===== src/rtl/addsub_serial.sv =====
// Digit-serial two's-complement add/sub: DIGIT bits per cycle, LSB first; optional saturation via ADDSUB_SAT_EN.
// Latency: start in cycle T gives done in cycle T+NDIG+1; one operation per NDIG+2 cycles.
// Backpressure: none; start is only sampled in IDLE, and requests while busy or in DONE are dropped.
module addsub_serial #(
    parameter int WIDTH = 8,
    parameter int DIGIT = 2
) (
    input  logic             clk,
    input  logic             rst,
    input  logic             start,
    input  logic [WIDTH-1:0] a,
    input  logic [WIDTH-1:0] b,
    input  logic             sel,
    output logic             busy,
    output logic             done,
    output logic [WIDTH-1:0] r,
    output logic             cb,
    output logic             ovf
);
    localparam int NDIG = WIDTH / DIGIT;
    localparam int CW   = (NDIG > 1) ? $clog2(NDIG) : 1;

    if (WIDTH < 2 || DIGIT < 1 || DIGIT > WIDTH || (WIDTH % DIGIT) != 0) begin : g_param_chk
        $error("addsub_serial: illegal WIDTH/DIGIT combination");
    end

    typedef enum logic [1:0] {IDLE, RUN, DONE} state_t;

    state_t           state, state_nxt;
    logic [WIDTH-1:0] a_sh, b_sh, acc;
    logic             carry;
    logic [CW-1:0]    cnt;
    logic             a_msb, bm_msb;
    logic [DIGIT:0]   dsum;
    logic [WIDTH-1:0] sum_nxt;
    logic [WIDTH-1:0] r_nxt;
    logic             last;
    logic             ovf_nxt;

    // Sum bits enter at the top of acc, so after NDIG shifts the LSB digit sits at bit 0.
    always_comb begin
        dsum    = {1'b0, a_sh[DIGIT-1:0]} + {1'b0, b_sh[DIGIT-1:0]} + {{DIGIT{1'b0}}, carry};
        sum_nxt = (acc >> DIGIT) | (WIDTH'(dsum[DIGIT-1:0]) << (WIDTH - DIGIT));
        last    = (cnt == CW'(NDIG - 1));
        ovf_nxt = (a_msb == bm_msb) && (sum_nxt[WIDTH-1] != a_msb);
        r_nxt   = sum_nxt;
`ifdef ADDSUB_SAT_EN
        if (ovf_nxt) begin
            r_nxt = a_msb ? {1'b1, {(WIDTH-1){1'b0}}} : {1'b0, {(WIDTH-1){1'b1}}};
        end
`endif
    end

    always_comb begin
        state_nxt = state;
        case (state)
            IDLE:    if (start) state_nxt = RUN;
            RUN:     if (last)  state_nxt = DONE;
            DONE:    state_nxt = IDLE;
            default: state_nxt = IDLE;
        endcase
    end

    always_ff @(posedge clk) begin
        if (rst) state <= IDLE;
        else     state <= state_nxt;
    end

    always_ff @(posedge clk) begin
        if (rst) begin
            a_sh   <= '0;
            b_sh   <= '0;
            acc    <= '0;
            carry  <= 1'b0;
            cnt    <= '0;
            a_msb  <= 1'b0;
            bm_msb <= 1'b0;
            r      <= '0;
            cb     <= 1'b0;
            ovf    <= 1'b0;
        end else begin
            case (state)
                IDLE: if (start) begin
                    // Subtract is a + ~b + 1: invert b here and seed the carry with sel.
                    a_sh   <= a;
                    b_sh   <= b ^ {WIDTH{sel}};
                    carry  <= sel;
                    cnt    <= '0;
                    acc    <= '0;
                    a_msb  <= a[WIDTH-1];
                    bm_msb <= b[WIDTH-1] ^ sel;
                end
                RUN: begin
                    a_sh  <= a_sh >> DIGIT;
                    b_sh  <= b_sh >> DIGIT;
                    acc   <= sum_nxt;
                    carry <= dsum[DIGIT];
                    cnt   <= cnt + CW'(1);
                    if (last) begin
                        r   <= r_nxt;
                        cb  <= dsum[DIGIT];
                        ovf <= ovf_nxt;
                    end
                end
                default: ;
            endcase
        end
    end

    assign busy = (state != IDLE);
    assign done = (state == DONE);
endmodule


===== config.mk =====
export PLATFORM = asap7
export DESIGN_NAME = addsub_serial
export DESIGN_NICKNAME = d
export VERILOG_FILES = /design/src/rtl/addsub_serial.sv
export SDC_FILE = /design/constraint.sdc
export NUM_CORES = 1
export LEC_CHECK = 0
export ABC_AREA = 1
export BUFFER_PORTS_ARGS = -buffer_cell BUFx2_ASAP7_75t_R
export CORE_MARGIN = 1
export CORE_UTILIZATION = 40
export CORNER = BC
export CTS_CLUSTER_SIZE = 24
export DETAILED_ROUTE_END_ITERATION = 16
export SYNTH_ARGS = -nofsm -noshare
export SYNTH_HDL_FRONTEND = slang
export SYNTH_SLANG_ARGS = --single-unit

===== constraint.sdc =====
# times in ps, capacitances in fF
create_clock -name clk -period 560 [get_ports clk]
set_input_delay 112 -clock clk [delete_from_list [all_inputs] [get_ports clk]]
set_output_delay 112 -clock clk [all_outputs]
set_load 5 [all_outputs]

==> results of run 1 <==
state kept, by name (all words and copies together) (netlist names):
name	count
bm_msb	1
r	8
cb	1
a_sh	8
ovf	1
carry	1
b_sh	8
acc	6
state	2
a_msb	1
cnt	2
cell usage in the layout (no fill, tap or decap), types with 4 or more instances in the layout:
cell	count
BUFx2	36
NOR3x1	14
OAI21x1	21
NOR2x1	26
NAND2x2	4
DFFHQNx1	39
NAND2x1	28
XOR2x2	8
AOI21x1	24
NAND3x1	4
INVx1	39
OA21x2	6
AO21x1	8
per-stage QoR:
step                      worst slack (ps)  utilization
final                                  222        0.466
after global routing                   212        0.466
after floorplan                        330            -
after detailed placement               260        0.456
after CTS                              219        0.466
after global placement                 262        0.453
power breakdown:
part,internal [mW],switching [mW],total [mW]
Combinational,0.0194,0.0276,0.0470
Clock,0.0294,0.0363,0.0657
Sequential,0.111,0.00520,0.117
Yosys cell counts (all sizes together):
cell type and number:
INV 41, DFFHQN 39, NAND2 32, NOR2 27
AOI21 24, OAI21 21, NOR3 14, BUF 12
AO21 8, XOR2 8, OA21 6, NAND3 4
FA 2, OR2 2, AND2 1, AOI211 1
kinds of logic after synthesis:
| group | count (synthesis) | synth area share |
|---|---|---|
| and+or+nand+nor | 80 | 0.273 |
| DFF | 39 | 0.361 |
| AOI/OAI and AO/OA | 60 | 0.214 |
| adders and majority gates | 2 | 0.0130 |
| xor gates and xnor gates | 8 | 0.0408 |
| buffers and inverters | 53 | 0.0973 |
metal layers:
layer	up-vias	routed length (um)
M6	0	0
M3	54	212
M1	801	-
M5	0	18
M2	948	217
M7	-	0
M4	20	31
worst paths after layout:
path | cells past startpoint | slack, ps | to
worst min register to register | 1 | 36 | r[5]
worst max register to register | 4 | 280 | a_sh[0]
worst min-delay path | 1 | 36 | r[5]
worst max-delay path | 3 | 222 | done
area by class of cell:
cell class / count / area [um2]
fillers: 417 / 40.6
multi-input cells: 150 / 17.0
flip-flops and latches: 39 / 11.4
repair buffers: 32 / 2.49
inverters: 41 / 1.91
well taps: 64 / 1.87
clock buffers: 7 / 0.714
clock inverters: 1 / 0.0729
==> results.yml, run 1 <==
timing:
  whs_ps: 35.6
  hold_viol: 0
  max_slew_margin: 0.553
  finClkSkew_ps: 4.05
  rsz0062_at_grt: "false"
  period_share: 0.604
  worst_slew_pin_slew_ps: 143
  fin_tns_setup_ps: 0
  finalSetupViolCount: 0
  fmax_mhz: 2960
  fin_crit_ps: 338
  final_max_slew_viol_count: 0
route:
  detail_route.first_pass.iterations: 3
  wl_per_cell_um: 1.44
  num_vias: 1823
  drc_errors: 0
  wl_um: 480
  via_per_inst: 5.46
  ant_nets: 0
  dr.first_iter.drc_count: 39
setup_path:
  cp-start-kind: "flip-flop"
  path_cells: "INVx2 -> NOR2x1 -> BUFx2"
  reg2reg_from: "state[0]"
  max_stage_delay_ps: 84
  arrival_ps: 226
  cpLargestDelayFamily: "buffers and inverters"
  crit_type: "flip-flop to output port"
  required_ps: 448
  path_max_fanout: 17
  crit_start: "state[0]"
  crit_buf_inv: 2
  end_kind: "output port"
  worst_path_max_delay_cell: "DFFHQNx1"
cts:
  clock_latency_ps: 40
  clk_pin_slew_ps: 27
  numCtsBuffers: 5
  holdBufCountCts: 0
  clock_tree.buffer_depth: 2
  cts_tree: "built"
  cts_setup_buffers: 0
  cts.htree.levels: 2
  cts_resized: 0
  cts_sinks: 39
  root_buffer: "BUFx2"
placement:
  port-buffer-count: 31
  hpwl_um: 363
  dp_cells: 326
  gp_congestion: 0.520
  postPlaceCellArea_um2: 34.7
power_and_ir_drop:
  ir_drop_mv: 1.26
  leakage_nw: 19.6
  power.total_mw: 0.229
  power_density_nw_per_um2: 6470
grt:
  grt_max_degree: 21
  track_usage: 0.0537
  grt_pass1_vias: 1844
  grt_pass1_wl_um: 815
  grt.overflow.total: 0
  m3_usage: 0.0939
  grtUsagem4: 0.0237
  busiest_layer: "M2"
  grt.m2_usage: 0.125
floorplanning:
  pin_count: 32
  core_area_um2: 76.0
  die_w_um: 10.9
  num_rows: 32
  start_util: 0.414
  dieArea_um2: 118
  die_y_um: 10.9
finish:
  design_area_um2: 35.5
  layout-drive-gt1-share: 0.237
  antenna_cells: 0
  final_cells: 334
  syn2layout_area_growth_pct: 12.7
  final_nets: 291
yosys:
  yosys.area.top_type_share: 0.361
  synth_top_area_cell: "DFFHQNx1"
  syn_avg_cell_area_um2: 0.130
  ys_types: 23
  netlist_top_cells_area: "DFFHQNx1 (36%), AOI21x1 (8.9%), NAND2x1 (7.8%)"
  synth-seq-cells: 39
  synthCells: 242
  netlist_area_um2: 31.5
  seq_area_frac_synth: 0.361
  synth_fp_nets: 264
  yosysWarnings: 1
status:
  status: "completed"
run:
  cap_violations: 0
worst_hold_path:
  hold_path_startpoint: "r[5]"
  hold_path_class: "flip-flop to flip-flop"
Power figures use the tool's default switching activity.
==> run 2, diff against run 1 <==
==> constraint.sdc (replaced) <==
# times in ps, capacitances in fF
create_clock -name clk -period 340 [get_ports clk]
set_input_delay 68 -clock clk [delete_from_list [all_inputs] [get_ports clk]]
set_output_delay 68 -clock clk [all_outputs]
set_load 5 [all_outputs]
==> run 2 against run 1 <==
Against the previous run: non-clock buffer count up 3; register-to-register slack worse by 160 ps; worst setup slack got worse by 140 ps; final cell count grew 0.60%; sequential cell count unchanged; count of clock-buffer cells in the layout unchanged; utilization increased by 0.36 points; clock power grew 58%; worst hold slack barely moved; total power increased by 63%; via count rose by 2.0%; critical path depth did not move; critical path type unchanged; largest cell class unchanged.
==> results.yml, run 2 (same netlist as run 1, synthesis figures left out) <==
cts:
  cts.htree.levels: 2
  holdBufCountCts: 0
  clock_tree.buffer_depth: 2
  root_buffer: "BUFx2"
  cts_resized: 0
  numCtsBuffers: 5
  cts_setup_buffers: 0
  clk_pin_slew_ps: 26
  clock_latency_ps: 40
  cts_sinks: 39
  cts_tree: "built"
route:
  dr.first_iter.drc_count: 14
  via_per_inst: 5.53
  wl_per_cell_um: 1.43
  wl_um: 482
  drc_errors: 0
  num_vias: 1859
  ant_nets: 0
  detail_route.first_pass.iterations: 2
worst_hold_path:
  hold_path_startpoint: "r[5]"
  min_path_cells: 1
  hold_path_class: "flip-flop to flip-flop"
  min_to: "r[5]"
status:
  status: "completed"
setup_path:
  max_stage_delay_ps: 83
  path_depth: 3
  r2r_slack_ps: 122
  worst_path_max_delay_cell: "DFFHQNx1"
  crit_type: "flip-flop to output port"
  reg2reg_from: "state[1]"
  r2r_end: "carry"
  cpLargestDelayFamily: "flip-flops"
  path_max_fanout: 8
  required_ps: 272
  worstRegToRegCells: 3
  end_kind: "output port"
  cp-start-kind: "flip-flop"
  arrival_ps: 187
  path_cells: "BUFx3 -> NOR2x1 -> BUFx2"
  crit_buf_inv: 2
finish:
  ff_latch_area_um2: 11.4
  nFillCells: 444
  syn2layout_area_growth_pct: 13.6
  final_nets: 294
  top_regs: "a_sh x8, b_sh x8, r x8"
  final_cell_mix: "INVx1 (39), DFFHQNx1 (39), BUFx2 (36), NAND2x1 (28), NOR2x1 (26)"
  design_area_um2: 35.7
  antenna_cells: 0
  multi_input_area_um2: 17.0
  layout-drive-gt1-share: 0.243
placement:
  pre_cts_slack_ps: 106
  port-buffer-count: 31
  hpwl_um: 365
  gp_congestion: 0.504
  postPlaceCellArea_um2: 35.0
power_and_ir_drop:
  power_density_nw_per_um2: 10500
  ir_drop_mv: 2.39
  leakage_nw: 20.0
floorplanning:
  start_util: 0.414
  core_area_um2: 76.0
  die_y_um: 10.9
  pin_count: 32
  die_w_um: 10.9
  num_rows: 32
  dieArea_um2: 118
timing:
  setup_slack_ps: 85.3
  fin_crit_ps: 255
  finClkSkew_ps: 4.11
  finalSetupViolCount: 0
  period_share: 0.749
  final_max_slew_viol_count: 0
  worst_slew_pin_slew_ps: 145
  hold_viol: 0
  rsz0062_at_grt: "false"
  fin_tns_setup_ps: 0
  max_slew_margin: 0.547
  fmax_mhz: 3930
grt:
  grt_max_degree: 21
  grt.overflow.total: 0
  grt_pass1_wl_um: 827
  track_usage: 0.0541
  grt_pass1_vias: 1854
run:
  cap_violations: 0
[run 2: changes by cell type in the layout (fill, tap and decap cells not counted)]
cell	change
BUFx12	-1
BUFx3	+3
BUFx16f	+1
INVx3	-1
[run 2: routing by layer]
| metal | track usage | wire [um] |
|---|---|---|
| M2 | 0.123 | 218 |
| M7 | 0 | 0 |
| M6 | 0 | 0 |
| M3 | 0.0995 | 214 |
| M5 | 0.0219 | 20 |
| M4 | 0.0207 | 28 |
[run 2: stage by stage]
stage	power, mW	utilization	hold WS (ps)	cells
2_1_floorplan	0.267	-	34.1	242
3_3_place_gp	0.276	0.456	34.9	328
3_5_place_dp	0.278	0.461	35.0	329
4_1_cts	0.376	0.470	35.7	336
5_1_grt	0.385	0.470	36.3	336
6_report	0.374	0.470	35.6	336
[run 2: worst max path at each step]
| stage | start | to | slack [ps] |
|---|---|---|---|
| 2_1_floorplan | b_sh[0] | ovf | 142 |
| 3_3_place_gp | rst | r[7] | 106 |
| 3_5_place_dp | rst | r[4] | 106 |
| 4_1_cts | state[1] | done | 84 |
| 5_1_grt | state[1] | done | 79 |
| 6_report | state[1] | done | 85 |
[run 2: area by class of cell]
| cell class | count | share of cell area |
|---|---|---|
| flip-flops and latches | 39 | 0.318 |
| well taps | 64 | 0.0522 |
| multi-input cells | 150 | 0.477 |
| inverters | 41 | 0.0534 |
| clock buffers | 7 | 0.0200 |
| repair buffers | 35 | 0.0796 |
[run 2: report_power, final]
part	switching, mW	internal (mW)
Combinational	0.0476	0.0325
Sequential	0.00680	0.183
Clock	0.0569	0.0468
Total	0.111	0.263
==> run 3, diff against run 2 <==
==> constraint.sdc (replaced) <==
# times in ps, capacitances in fF
create_clock -name clk -period 230 [get_ports clk]
set_input_delay 46 -clock clk [delete_from_list [all_inputs] [get_ports clk]]
set_output_delay 46 -clock clk [all_outputs]
set_load 5 [all_outputs]
==> run 3 against run 2 <==
Against the previous run: utilization is 0.35 points higher; largest cell class unchanged; largest power group unchanged; worst setup slack lost 77 ps; worst hold slack got worse by 15 ps; routed wire length grew 4.1%; total power is 50% higher; clock power increased by 56%.
==> results.yml, run 3 (same netlist as run 1, synthesis figures left out) <==
status:
  status: "completed"
grt:
  grt_max_degree: 20
  grt.overflow.total: 0
  track_usage: 0.0560
  grt_pass1_vias: 1924
  grt_pass1_wl_um: 861
route:
  wl_per_cell_um: 1.47
  num_vias: 1892
  drc_errors: 0
  via_per_inst: 5.55
  dr.first_iter.drc_count: 23
  wl_um: 502
  ant_nets: 0
  detail_route.first_pass.iterations: 2
cts:
  cts.htree.levels: 2
  clock_latency_ps: 39
  cts_sinks: 39
  cts_setup_buffers: 0
  clk_pin_slew_ps: 27
  root_buffer: "BUFx2"
  numCtsBuffers: 5
  clock_tree.buffer_depth: 2
  cts_tree: "built"
timing:
  finalSetupViolCount: 0
  worst_slew_pin_slew_ps: 67.5
  final_max_slew_viol_count: 0
  finClkSkew_ps: 2.95
  hold_viol: 0
  fin_tns_setup_ps: 0
  period_share: 0.962
  setup_slack_ps: 8.76
  fin_crit_ps: 221
  fmax_mhz: 4520
  max_slew_margin: 0.789
  rsz0062_at_grt: "false"
  whs_ps: 20.4
worst_hold_path:
  hold_path_class: "input port to flip-flop"
finish:
  antenna_cells: 0
  top_regs: "a_sh x8, b_sh x8, r x8"
  design_area_um2: 36.0
  syn2layout_area_growth_pct: 14.4
  layout_commonest_cell: "INVx1"
  nFillCells: 406
  final_nets: 298
  final_util: 0.473
  final_cell_mix: "INVx1 (39), DFFHQNx1 (38), BUFx2 (36), NAND2x1 (28), NOR2x1 (26)"
  final_cells: 341
  layout-drive-gt1-share: 0.260
floorplanning:
  core_area_um2: 76.0
  die_w_um: 10.9
  die_y_um: 10.9
  start_util: 0.414
  dieArea_um2: 118
  pin_count: 32
  num_rows: 32
power_and_ir_drop:
  ir_drop_mv: 3.21
  power_density_nw_per_um2: 15600
  power.total_mw: 0.562
  leakage_nw: 20.2
setup_path:
  cp-start-kind: "flip-flop"
  path_max_fanout: 16
  arrival_ps: 175
  max_stage_delay_ps: 58
  worst_path_max_delay_cell: "DFFHQNx2"
  end_kind: "output port"
  required_ps: 184
  path_cells: "INVx2 -> BUFx3 -> NOR2x1 -> BUFx2"
  crit_type: "flip-flop to output port"
placement:
  pre_cts_slack_ps: 20.8
  gp_congestion: 0.518
  port-buffer-count: 31
  postPlaceCellArea_um2: 35.2
  dp_cells: 333
  hpwl_um: 370
run:
  cap_violations: 0
==> run 3: area by class of cell <==
cell class                      count  area (um2)  area share
Clock buffer                        7       0.714      0.0198
Sequential cell                    39        11.4       0.316
Clock inverter                      1      0.0729     0.00203
Multi-Input combinational cell    150        17.0       0.473
Inverter                           41        1.91      0.0531
Timing Repair Buffer               39        3.02      0.0838
Tap cell                           64        1.87      0.0518
==> run 3: report_power, final <==
part           total (mW)  switching, mW  internal [mW]
Combinational       0.117         0.0697         0.0473
Sequential          0.282         0.0109          0.271
Clock               0.162         0.0905         0.0718
Total               0.562          0.171          0.390
==> run 3: routing by layer <==
metal	vias up	track usage	routed length, um
M1	815	-	-
M2	1000	0.126	220
M3	58	0.103	230
M4	19	0.0237	30
M5	0	0.0229	21
M6	0	0	0
M7	-	0	0
==> run 3: critical path: cells and delay by family (launching register included) <==
family                 cells  cell delay (ps)
and+or+nand+nor            1               11
buffers and inverters      3               64
DFF                        1               58
==> run 3: final timing paths <==
kind	start	end	slack [ps]	cells after the start
worst max-delay path	state[0]	done	9	4
worst min-delay path	a[6]	a_sh[6]	20	3
worst max register to register	b_sh[0]	ovf	21	9
worst min register to register	cb	cb	36	1
==> run 3: timing repair <==
| action | 4_1_cts | 5_1_grt |
|---|---|---|
| gates resized for setup | 0 | 1 |
| hold endpoints to repair | 0 | 0 |
| endpoints found under the setup margin | 0 | 1 |
| hold buffers | 0 | 0 |
